$ cat src/rtl/edff_pipe_pkg.sv
// Shared helpers for the elastic pipeline register.
//   occ_width(stages): bits needed to hold an occupancy count of 0..stages.
package edff_pipe_pkg;

  function automatic int unsigned occ_width(input int unsigned stages);
    return $clog2(stages + 1);
  endfunction

endpackage

$ cat src/rtl/edff_pipe_stage.sv
// One elastic pipeline stage: a valid bit plus an enable-gated payload register.
//   clk, rst      : rising-edge clock, asynchronous active-high reset
//   flush_i       : synchronous flush, clears the valid bit, payload holds
//   src_valid_i   : upstream stage (or pipeline input) holds data
//   src_data_i    : upstream payload
//   dst_ready_i   : downstream stage (or pipeline output) can take data
//   v_o, d_o      : current valid bit and payload
//   v_d_o         : next-state valid bit (feeds the occupancy count)
//   rdy_o         : this stage can load this cycle
module edff_pipe_stage #(
  parameter int unsigned      WIDTH = 32,
  parameter logic [WIDTH-1:0] INIT  = '0
) (
  input  logic             clk,
  input  logic             rst,
  input  logic             flush_i,
  input  logic             src_valid_i,
  input  logic [WIDTH-1:0] src_data_i,
  input  logic             dst_ready_i,
  output logic             v_o,
  output logic             v_d_o,
  output logic [WIDTH-1:0] d_o,
  output logic             rdy_o
);

  logic             v_q, v_d;
  logic [WIDTH-1:0] d_q, d_d;
  logic             en;

  always_comb begin
    // An empty stage always accepts, so bubbles collapse behind a stall.
    rdy_o = !v_q || dst_ready_i;
    en    = rdy_o && src_valid_i && !flush_i;
    d_d   = en ? src_data_i : d_q;
    if (flush_i) begin
      v_d = 1'b0;
    end else if (rdy_o) begin
      v_d = src_valid_i;
    end else begin
      v_d = v_q;
    end
  end

  always_ff @(posedge clk or posedge rst) begin
    if (rst) begin
      v_q <= 1'b0;
      d_q <= INIT;
    end else begin
      v_q <= v_d;
      d_q <= d_d;
    end
  end

  assign v_o   = v_q;
  assign v_d_o = v_d;
  assign d_o   = d_q;

endmodule

$ cat src/rtl/edff_pipe.sv
// Parametrised elastic pipeline register: STAGES chained valid/ready stages with
// bubble collapsing, synchronous flush and a registered occupancy count.
//   clk, rst            : rising-edge clock, asynchronous active-high reset
//   flush               : drop every held entry at the next edge
//   in_valid/in_ready   : upstream handshake, in_data payload
//   out_valid/out_ready : downstream handshake, out_data payload
//   count               : number of valid stages (0..STAGES)
module edff_pipe
  import edff_pipe_pkg::*;
#(
  parameter int unsigned      WIDTH  = 32,
  parameter int unsigned      STAGES = 2,
  parameter logic [WIDTH-1:0] INIT   = '0,
  parameter int unsigned      CNTW   = $clog2(STAGES + 1)
) (
  input  logic             clk,
  input  logic             rst,
  input  logic             flush,
  input  logic             in_valid,
  output logic             in_ready,
  input  logic [WIDTH-1:0] in_data,
  output logic             out_valid,
  input  logic             out_ready,
  output logic [WIDTH-1:0] out_data,
  output logic [CNTW-1:0]  count
);

  if (STAGES == 0) begin : g_bad_stages
    $error("edff_pipe: STAGES must be at least 1");
  end
  if (CNTW != occ_width(STAGES)) begin : g_bad_cntw
    $error("edff_pipe: CNTW is derived from STAGES and must not be overridden");
  end

  logic [STAGES-1:0] v_next;
  logic [CNTW-1:0]   count_q, count_d;

  // Each stage's ready looks at the next stage's ready, giving a combinational
  // ready chain from out_ready back to in_ready.
  for (genvar i = 0; i < STAGES; i++) begin : g_stage
    logic             src_valid, dst_ready, rdy, v, v_d;
    logic [WIDTH-1:0] src_data, d;

    if (i == 0) begin : g_first
      assign src_valid = in_valid;
      assign src_data  = in_data;
    end else begin : g_mid
      assign src_valid = g_stage[i-1].v;
      assign src_data  = g_stage[i-1].d;
    end

    if (i == STAGES - 1) begin : g_last
      assign dst_ready = out_ready;
    end else begin : g_inner
      assign dst_ready = g_stage[i+1].rdy;
    end

    edff_pipe_stage #(
      .WIDTH (WIDTH),
      .INIT  (INIT)
    ) u_stage (
      .clk         (clk),
      .rst         (rst),
      .flush_i     (flush),
      .src_valid_i (src_valid),
      .src_data_i  (src_data),
      .dst_ready_i (dst_ready),
      .v_o         (v),
      .v_d_o       (v_d),
      .d_o         (d),
      .rdy_o       (rdy)
    );

    assign v_next[i] = v_d;
  end

  always_comb begin
    count_d = '0;
    for (int i = 0; i < int'(STAGES); i++) begin
      count_d = count_d + CNTW'(v_next[i]);
    end
  end

  always_ff @(posedge clk or posedge rst) begin
    if (rst) begin
      count_q <= '0;
    end else begin
      count_q <= count_d;
    end
  end

  assign in_ready  = g_stage[0].rdy && !flush;
  assign out_valid = g_stage[STAGES-1].v && !flush;
  assign out_data  = g_stage[STAGES-1].d;
  assign count     = count_q;

endmodule

$ cat config.mk
export PLATFORM = asap7
export DESIGN_NAME = edff_pipe
export DESIGN_NICKNAME = d
export VERILOG_FILES = /design/src/rtl/edff_pipe_pkg.sv /design/src/rtl/edff_pipe_stage.sv /design/src/rtl/edff_pipe.sv
export SDC_FILE = /design/constraint.sdc
export NUM_CORES = 1
export LEC_CHECK = 0
export ABC_CLOCK_PERIOD_IN_PS = 510
export BUFFER_PORTS_ARGS = -buffer_cell BUFx3_ASAP7_75t_R
export CORE_AREA = 1.5 1.5 10.9 11.1
export CORNER = WC
export DETAILED_ROUTE_END_ITERATION = 8
export DIE_AREA = 0 0 12.4 12.6
export GPL_TIMING_DRIVEN = 0
export HOLD_SLACK_MARGIN = 3.0
export PLACE_DENSITY = 0.8
export SETUP_SLACK_MARGIN = 10.0
export SYNTH_ARGS = -nofsm -noshare
export SYNTH_HDL_FRONTEND = slang
export SYNTH_SLANG_ARGS = --single-unit
$ cat constraint.sdc
# times in ps, capacitances in fF
create_clock -name clk -period 510 [get_ports clk]
set_clock_uncertainty 20 [all_clocks]
set_input_delay 102 -clock clk [delete_from_list [all_inputs] [get_ports clk]]
set_output_delay 102 -clock clk [all_outputs]
set_load 1 [all_outputs]
==> qor.yml, run 1 <==
setup_path:
  rrSetupSlack_ps: 108
  timing.rr.start: "g_stage[0].u_stage.v_o"
  crit_path_start_kind: "flip-flop"
  worstPathRequired_ps: 388
  worst_setup_path_end_kind: "output port"
  cp_max_fo: 2
  timing.rr.end: "g_stage[1].u_stage.d_o[5]"
  cp.arrival_ps: 361
  ff2ff_path_depth: 6
  critical_path_class: "flip-flop to output port"
routing:
  viasPerCell: 5.94
  drt_wl_total_um: 882
  wl_per_cell_um: 1.64
  drc_errors: 0
  first_iter_violations: 90
  firstDrtPassIters: 4
  vias: 3202
  ant_nets: 0
die:
  ioPinCount: 73
  die_x_um: 12.4
  rows: 35
  initial_core_util_pct: 53.8
  die-area_um2: 156
  fp.dieH_um: 12.6
  coreArea_um2: 88.3
power:
  p_total_w: 0.000299
  powerDensity_nw_per_um2: 4900
  p_leak_nw: 575
  max-vdd-ir-drop_mv: 1.43
yosys:
  yosys_warnings: 1
  netlist_area_um2: 47.5
  synth-compound-area-share_pct: 18.8
  synth.avg_cell_area_um2: 0.153
  yosysMostFrequentCell: "INVx1"
  synthCells: 310
  synth.distinct_cells: 21
  synthFlopType: "DFFASRHQNx1"
  synth-simple-area-share_pct: 13.9
  yosys-top-cells-area: "DFFASRHQNx1 54%, AND3x1 12%, AOI22x1 9.8%"
  synth_comb_area_leader: "compound AO/OA/AOI/OAI gates"
  synthTopCellsByCount: "70 x INVx1, 68 x DFFASRHQNx1, 64 x AND3x1, 33 x AOI21x1, 32 x AOI22x1"
  seq_area_frac_synth_pct: 54.2
  synth-xor-area-share_pct: 0
  synthAdderAreaFrac_pct: 0.276
  yosys.area.top_type_share_pct: 54.2
  ys_seq_elements: 68
  synth_area_leader_cell: "DFFASRHQNx1"
  synthArstFlopShare_pct: 100
sta:
  slew_viol_final: 0
  timing.slew.headroom_pct: 71.2
  rsz0062_at_grt: "no"
  setup_slack_ps: 27.2
  hold_violations: 0
  setup_viol: 0
  tightest_slew_ps: 92.2
  fin_crit_ps: 483
  fin_crit_sh_pct: 94.7
  clock.fmax_mhz: 2070
  fin_setup_tns_ps: 0
placed_design:
  portBuffers: 70
  routabilityCongestion: 0.504
  pre_cts_ws_ps: 95.3
  place_hpwl_um: 715
  place_inst: 519
clocking:
  clk_transition_reported_paths_ps: 53
  cts_resized: 0
  cts.htree.levels: 3
  cts_buffers: 9
  cts-root-buf: "BUFx2"
  cts.sinks: 68
  clk_latency_ps: 96
  tritoncts: "built"
  clock_path_buffers: 2
grt:
  grt_max_degree: 27
  globalRouteTotalUtil_pct: 7.30
  first_global_vias: 3156
  grt_pass1_wl_um: 1490
  grt.overflow.total: 0
cells_and_area:
  final_cells: 539
  nets: 501
  multi_input_area_um2: 15.7
  synthToLayoutAreaGrowth_pct: 28.4
  fillers: 505
  drive_gt1_share_pct: 26.7
  finish.utilization_pct: 69.1
  diodes: 0
  register_area_um2: 25.8
min_path:
  min-delay-path-class: "input port to flip-flop"
  min_path_cells: 3
  hold_path_end: "g_stage[1].u_stage.v_o"
  holdCritStartpoint: "flush"
outcome:
  status: "finished clean"
run:
  maxCapViolations: 0
[metal layers]
| layer | routed length, um | up-vias | GRT usage (%) |
|---|---|---|---|
| M7 | 0 | - | 0 |
| M6 | 0 | 0 | 0 |
| M5 | 49 | 0 | 3.44 |
| M4 | 102 | 48 | 2.86 |
| M3 | 436 | 202 | 14.2 |
| M2 | 293 | 1706 | 15.6 |
| M1 | - | 1246 | - |
[layout by cell type, fill, tap and decap left out, types with 3 or more instances in the layout]
| master | instances |
|---|---|
| INVx3 | 4 |
| INVx1 | 69 |
| BUFx3 | 79 |
| AND3x1 | 64 |
| BUFx6f | 4 |
| BUFx2 | 24 |
| DFFASRHQNx1 | 68 |
| AOI22x1 | 32 |
| AOI21x1 | 33 |
| NOR2x1 | 3 |
| BUFx12f | 3 |
| TIEHIx1 | 68 |
[worst max-delay path by stage]
stage	from	endpoint	slack, ps	cells past startpoint
finish	g_stage[0].u_stage.v_o	in_ready	27	5
floorplan	rst	count[0]	78	1
CTS	g_stage[0].u_stage.v_o	in_ready	24	5
global route	g_stage[0].u_stage.v_o	in_ready	14	5
detailed placement	flush	in_ready	95	5
global placement	rst	g_stage[1].u_stage.d_o[4]	-26	2
[kinds of logic (layout without fill, tap and decap cells)]
family,count (synthesis),after routing
buffers and inverters,97,189
AND/OR/NAND/NOR,74,74
AO/OA/AOI/OAI,69,69
other,1,68
adder cells (fa/ha/maj),1,1
flip-flops,68,68
[report_power, final]
part           internal (W)  leakage, nW  total (W)  switching (W)
Combinational     0.0000392          369  0.0000720      0.0000325
Clock             0.0000282         21.8  0.0000729      0.0000447
Sequential         0.000138          184   0.000154      0.0000158
[repair_timing]
action	in CTS	in global routing
setup endpoints to repair	1	0
hold buffers	2	0
setup buffers	2	0
hold endpoints to repair	21	0
[flip-flops by register name, summed over array words and instances, names as in the netlist]
register,cells
count,2
g_stage.u_stage.d_o,64
g_stage.u_stage.v_o,2
[per-stage QoR]
stage               hold slack, ps  area, um2
detailed placement            62.0       59.3
global placement              61.2       58.6
global route                  9.43       61.0
CTS                           13.5       61.0
finish                        14.7       61.0
floorplan                     58.5       50.5
[critical path, cell delays in order, from the launching register on]
cell and delay [ps]:
DFFASRHQNx1 103, BUFx6f 34, OR3x1 43, BUFx3 29, AND2x2 28, BUFx3 27
[final cells by class]
type | count | share of cell area, %
clock buffers | 11 | 1.65
well taps | 70 | 3.35
multi-input cells | 144 | 25.7
clock inverters | 5 | 0.693
inverters | 70 | 5.07
flip-flops and latches | 68 | 42.2
plain buffers | 27 | 4.85
repair buffers | 76 | 11.6
tie cells | 68 | 4.87
Note: power is estimated with default switching activity, not from simulation.
==> inputs of run 2 (changes only) <==
--- a/config.mk
+++ b/config.mk
@@ -6,15 +6,17 @@
 export NUM_CORES = 1
 export LEC_CHECK = 0
 export ABC_CLOCK_PERIOD_IN_PS = 510
-export BUFFER_PORTS_ARGS = -buffer_cell BUFx3_ASAP7_75t_R
-export CORE_AREA = 1.5 1.5 10.9 11.1
+export CORE_AREA = 1.5 1.5 10.4 10.6
 export CORNER = WC
 export DETAILED_ROUTE_END_ITERATION = 8
-export DIE_AREA = 0 0 12.4 12.6
+export DIE_AREA = 0 0 11.9 12.1
+export DONT_BUFFER_PORTS = 1
 export GPL_TIMING_DRIVEN = 0
 export HOLD_SLACK_MARGIN = 3.0
-export PLACE_DENSITY = 0.8
+export PLACE_DENSITY = 0.77
 export SETUP_SLACK_MARGIN = 10.0
 export SYNTH_ARGS = -nofsm -noshare
 export SYNTH_HDL_FRONTEND = slang
+export SYNTH_HIERARCHICAL = 1
+export SYNTH_MINIMUM_KEEP_SIZE = 0
 export SYNTH_SLANG_ARGS = --single-unit
==> run 2 against run 1 <==
Effect of this change: worst setup slack improved by 30 ps; sequential share of layout area is 5.9 points higher; via count decreased by 0.62%; combinational power decreased by 8.5%; critical path depth is the same; cell count down 13%; total power is 2.0% higher; sequential power fell by 5%; critical path type unchanged; largest power group unchanged.
==> qor.yml, run 2 <==
clocking:
  clock_path_buffers: 2
  cts-root-buf: "BUFx2"
  cts.htree.levels: 3
  clk_latency_ps: 93
  clk_transition_reported_paths_ps: 54
  cts_buffers: 9
  tritoncts: "built"
  cts.sinks: 68
sta:
  timing.slew.headroom_pct: 61.3
  hold_violations: 0
  setup_viol: 0
  fin_crit_ps: 452
  tightest_slew_ps: 124
  fin_setup_tns_ps: 0
  clock.fmax_mhz: 2210
  slew_viol_final: 0
  rsz0062_at_grt: "no"
  fin_crit_sh_pct: 88.7
routing:
  drc_errors: 0
  first_iter_violations: 107
  wl_per_cell_um: 2.04
  viasPerCell: 6.81
  wl_m3_um: 422
  ant_nets: 0
  drt_wl_total_um: 952
  vias: 3182
  firstDrtPassIters: 2
  wl_m4_um: 123
  wl_m2_um: 344
grt:
  grt_pass1_wl_um: 1470
  grt.overflow.total: 0
  globalRouteTotalUtil_pct: 8.10
  grt_max_degree: 18
  first_global_vias: 2876
setup_path:
  worstPathRequired_ps: 388
  cp.arrival_ps: 330
  timing.rr.end: "g_stage[0].u_stage/d_o[3]"
  critical_path_class: "flip-flop to output port"
  timing.rr.start: "g_stage[1].u_stage/v_o"
  crit_path_start_kind: "flip-flop"
  ff2ff_path_depth: 7
  cp_max_fo: 4
  worst_setup_path_end_kind: "output port"
  rrSetupSlack_ps: 105
cells_and_area:
  largest_reg_flops: 64
  nets: 433
  drive_gt1_share_pct: 32.4
  mostFrequentLayoutCells: "74 x INVx1, 68 x DFFASRHQNx1, 68 x TIEHIx1"
  finish.utilization_pct: 67.8
  fin_area_um2: 53.5
  synthToLayoutAreaGrowth_pct: 16.7
  final_common_cell: "INVx1"
  diodes: 0
yosys:
  synthCells: 311
  synthTopCellsByCount: "76 x INVx1, 68 x DFFASRHQNx1, 66 x OA21x2, 60 x OR4x1, 18 x BUFx2"
  yosys-top-cells-area: "DFFASRHQNx1 56%, OA21x2 15%, OR4x1 13%"
  ys_seq_elements: 68
  synthArstFlopShare_pct: 100
  synth.avg_cell_area_um2: 0.147
  synth_area_leader_cell: "DFFASRHQNx1"
  seq_area_frac_synth_pct: 56.3
  netlist_area_um2: 45.8
  yosys_warnings: 34
  synthFlopType: "DFFASRHQNx1"
  yosysMostFrequentCell: "INVx1"
  yosys.area.top_type_share_pct: 56.3
  synth.distinct_cells: 13
placed_design:
  portBuffers: 0
  routabilityCongestion: 0.550
  place_hpwl_um: 696
  placed_cell_area_um2: 51.1
die:
  ioPinCount: 73
  coreArea_um2: 78.9
  initial_core_util_pct: 58.1
  die-area_um2: 144
  fp.dieH_um: 12.1
  die_x_um: 11.9
  rows: 33
power:
  max-vdd-ir-drop_mv: 1.61
  powerDensity_nw_per_um2: 5690
  p_leak_nw: 481
min_path:
  min-delay-path-class: "input port to async pin"
outcome:
  status: "finished clean"
run:
  maxCapViolations: 0
[run 2: cell count changes in the layout (fill, tap and decap cells not counted), moves of 5 or more]
| cell | delta |
|---|---|
| OA21x2 | +65 |
| AOI22x1 | -32 |
| BUFx2 | +10 |
| OR4x1 | +59 |
| BUFx3 | -79 |
| INVx1 | +5 |
| AND3x1 | -64 |
| AOI21x1 | -33 |
[run 2: power breakdown]
group          internal (W)  switching [W]  total [W]
sequential         0.000140     0.00000638   0.000146
combinational     0.0000305      0.0000351  0.0000659
clock             0.0000504      0.0000422  0.0000926
[run 2: repair_timing]
item	4_1_cts	5_1_grt
pin swaps	1	0
setup buffers	2	3
hold buffers	4	0
endpoints found under the hold margin	36	0
gates resized for setup	0	0
setup endpoints to repair	1	1
[run 2: routing by layer]
metal / global-route usage (%) / share of wire [%]
M7: 0 / 0
M6: 0 / 0
M5: 3.69 / 6.5
M4: 4.05 / 13
M3: 13.8 / 44
M2: 19.0 / 36
[run 2: logic make-up (layout without fill, tap and decap cells)]
kind of cell / Yosys count / after routing / synth area share (%)
compound gates: 68 / 68 / 15.2
xor+xnor: 1 / 1 / 0.382
buf+inv: 102 / 127 / 12.3
flops: 68 / 68 / 56.3
other cells: 3 / 68 / 0.286
simple gates: 69 / 69 / 15.6
[run 2: metrics by stage]
step                      power [W]  cells  hold slack (ps)  setup WS, ps
after global routing       0.000314    467             5.32          37.7
after CTS                  0.000305    464             10.1          17.7
after floorplan            0.000206    376             62.8          48.4
after detailed placement   0.000215    444             64.0          11.3
after global placement     0.000213    442             63.0          12.5
final                      0.000305    467             11.4          57.6
[run 2: worst max-delay path by stage]
| stage | start | end | slack (ps) | depth (start not counted) |
|---|---|---|---|---|
| 3_3_place_gp | g_stage[1].u_stage/v_o | in_ready | 12 | 7 |
| 5_1_grt | g_stage[1].u_stage/v_o | in_ready | 38 | 5 |
| 2_1_floorplan | g_stage[1].u_stage/v_o | in_ready | 48 | 7 |
| 3_5_place_dp | g_stage[1].u_stage/v_o | in_ready | 11 | 7 |
| 6_report | g_stage[1].u_stage/v_o | in_ready | 58 | 5 |
| 4_1_cts | g_stage[1].u_stage/v_o | in_ready | 18 | 5 |
[run 2: layout make-up]
type	instances	area (um2)
Clock inverter	1	0.0729
Tap cell	66	1.92
Sequential cell	68	25.8
Timing Repair Buffer	11	1.12
Tie cell	68	2.97
Buffer	22	2.04
Fill cell	420	25.4
Multi-Input combinational cell	138	14.3
Clock buffer	15	1.82
Inverter	78	3.47
[run 2: worst max-delay path: stages, from the launching register on]
cell and delay [ps]:
DFFASRHQNx1 110, NOR2x2 24, INVx1 28, NOR2x2 25
INVx1 17, AND2x2 32
==> inputs of run 3 (changes only) <==
--- a/config.mk
+++ b/config.mk
@@ -8,6 +8,7 @@
 export ABC_CLOCK_PERIOD_IN_PS = 510
 export CORE_AREA = 1.5 1.5 10.4 10.6
 export CORNER = WC
+export CTS_BUF_LIST = BUFx8_ASAP7_75t_R
 export DETAILED_ROUTE_END_ITERATION = 8
 export DIE_AREA = 0 0 11.9 12.1
 export DONT_BUFFER_PORTS = 1
==> run 3 against run 2 <==
Effect of this change: non-clock buffer count shrank 6; die area is the same; worst setup slack lost 9.5 ps; highest routed layer unchanged; maximum frequency shrank 2.0%; utilization shrank 0.13 points.
==> qor.yml, run 3 (same netlist as run 2, synthesis figures left out) <==
sta:
  fin_crit_sh_pct: 90.6
  setup_viol: 0
  clock.fmax_mhz: 2170
  hold_violations: 0
  setup_slack_ps: 48.2
  rsz0062_at_grt: "no"
  timing.slew.headroom_pct: 61.4
  fin_crit_ps: 462
  tightest_slew_ps: 124
  slew_viol_final: 0
  fin_setup_tns_ps: 0
power:
  p_total_w: 0.000315
  max-vdd-ir-drop_mv: 1.50
  powerDensity_nw_per_um2: 5910
  p_leak_nw: 479
placed_design:
  pre_cts_ws_ps: 11.3
  portBuffers: 0
  routabilityCongestion: 0.550
  place_hpwl_um: 696
routing:
  ant_nets: 0
  firstDrtPassIters: 3
  vias: 3071
  wl_per_cell_um: 2.05
  viasPerCell: 6.66
  drc_errors: 0
  first_iter_violations: 120
  drt_wl_total_um: 945
die:
  die-area_um2: 144
  rows: 33
  ioPinCount: 73
  initial_core_util_pct: 58.1
  coreArea_um2: 78.9
  die_x_um: 11.9
  fp.dieH_um: 12.1
cells_and_area:
  fillers: 418
  drive_gt1_share_pct: 31.4
  finish.utilization_pct: 67.7
  final_common_cell: "INVx1"
  nets: 427
  diodes: 0
  synthToLayoutAreaGrowth_pct: 16.5
  largest_reg_flops: 64
  mostFrequentLayoutCells: "74 x INVx1, 68 x DFFASRHQNx1, 68 x TIEHIx1"
clocking:
  tritoncts: "built"
  clk_transition_reported_paths_ps: 22
  cts-root-buf: "BUFx8"
  cts_buffers: 9
  cts.htree.levels: 3
  clk_latency_ps: 73
  cts.sinks: 68
  clock_path_buffers: 2
setup_path:
  cp.arrival_ps: 340
  worstPathRequired_ps: 388
  cp_max_fo: 16
  critical_path_class: "flip-flop to output port"
  worst_setup_path_end_kind: "output port"
  crit_path_start_kind: "flip-flop"
grt:
  grt_pass1_wl_um: 1470
  grt.overflow.total: 0
  globalRouteTotalUtil_pct: 8.12
  grt_max_degree: 18
  first_global_vias: 2875
min_path:
  min-delay-path-class: "input port to async pin"
run:
  maxCapViolations: 0
outcome:
  status: "finished clean"
[run 3: cell types whose count changed in the layout (fill, tap and decap cells not counted)]
cell and change:
INVx2 +4, BUFx10 -4, BUFx2 -15, BUFx8 +9
[run 3: final cells by class]
cell class	count	area (um2)	area share, %
Sequential cell	68	25.8	48.3
Multi-Input combinational cell	138	14.3	26.8
Inverter	78	3.47	6.50
Tie cell	68	2.97	5.57
Buffer	22	2.04	3.82
Clock buffer	11	1.92	3.60
Tap cell	66	1.92	3.60
Timing Repair Buffer	5	0.685	1.28
Clock inverter	5	0.306	0.573
[run 3: final timing paths]
| kind | from | end | slack (ps) | cells after the start |
|---|---|---|---|---|
| min | rst | g_stage[0].u_stage/v_o | 7 | 1 |
| max reg2reg | g_stage[1].u_stage/v_o | g_stage[0].u_stage/d_o[3] | 114 | 6 |
| min in group clk | flush | g_stage[0].u_stage/v_o | 20 | 2 |
| max in group asynchronous | rst | g_stage[0].u_stage/d_o[18] | 357 | 2 |
| max | g_stage[1].u_stage/v_o | in_ready | 48 | 5 |
| min reg2reg | g_stage[0].u_stage/d_o[21] | g_stage[0].u_stage/d_o[21] | 86 | 2 |
[run 3: per-stage QoR]
step                hold WS [ps]  instance area (um2)  cells
finish                      7.23                 53.4    461
global placement            63.0                 50.6    442
detailed placement          64.0                 51.1    444
global route                6.87                 53.4    461
CTS                         6.78                 53.5    462
floorplan                   62.8                 48.7    376
[run 3: where the power goes]
| group | switching [W] | total, W | leakage, nW | internal [W] |
|---|---|---|---|---|
| sequential | 0.00000639 | 0.000147 | 181 | 0.000141 |
| clock | 0.0000437 | 0.000103 | 40.2 | 0.0000591 |
| combinational | 0.0000348 | 0.0000653 | 258 | 0.0000302 |
| total | 0.0000849 | 0.000315 | 479 | 0.000230 |
[run 3: what timing repair did]
action | 4_1_cts | 5_1_grt
gates resized for setup | 0 | 0
setup buffers | 2 | 0
setup endpoints to repair | 1 | 1
hold buffers | 1 | 0
endpoints found under the hold margin | 2 | 0
pin swaps | 1 | 0
[run 3: per-layer routing]
| metal | up-vias | wire length (um) | global-route usage, % |
|---|---|---|---|
| M7 | - | 0 | 0 |
| M6 | 0 | 0 | 0 |
| M5 | 0 | 63 | 4.03 |
| M4 | 48 | 112 | 3.85 |
| M3 | 200 | 416 | 13.8 |
| M2 | 1706 | 353 | 19.0 |
| M1 | 1117 | - | - |
[run 3: critical path: stages (launching register included)]
cell and delay [ps]:
DFFASRHQNx1 108, NOR2x2 22, INVx1 26, NOR2x2 50, INVx1 24, AND2x2 35
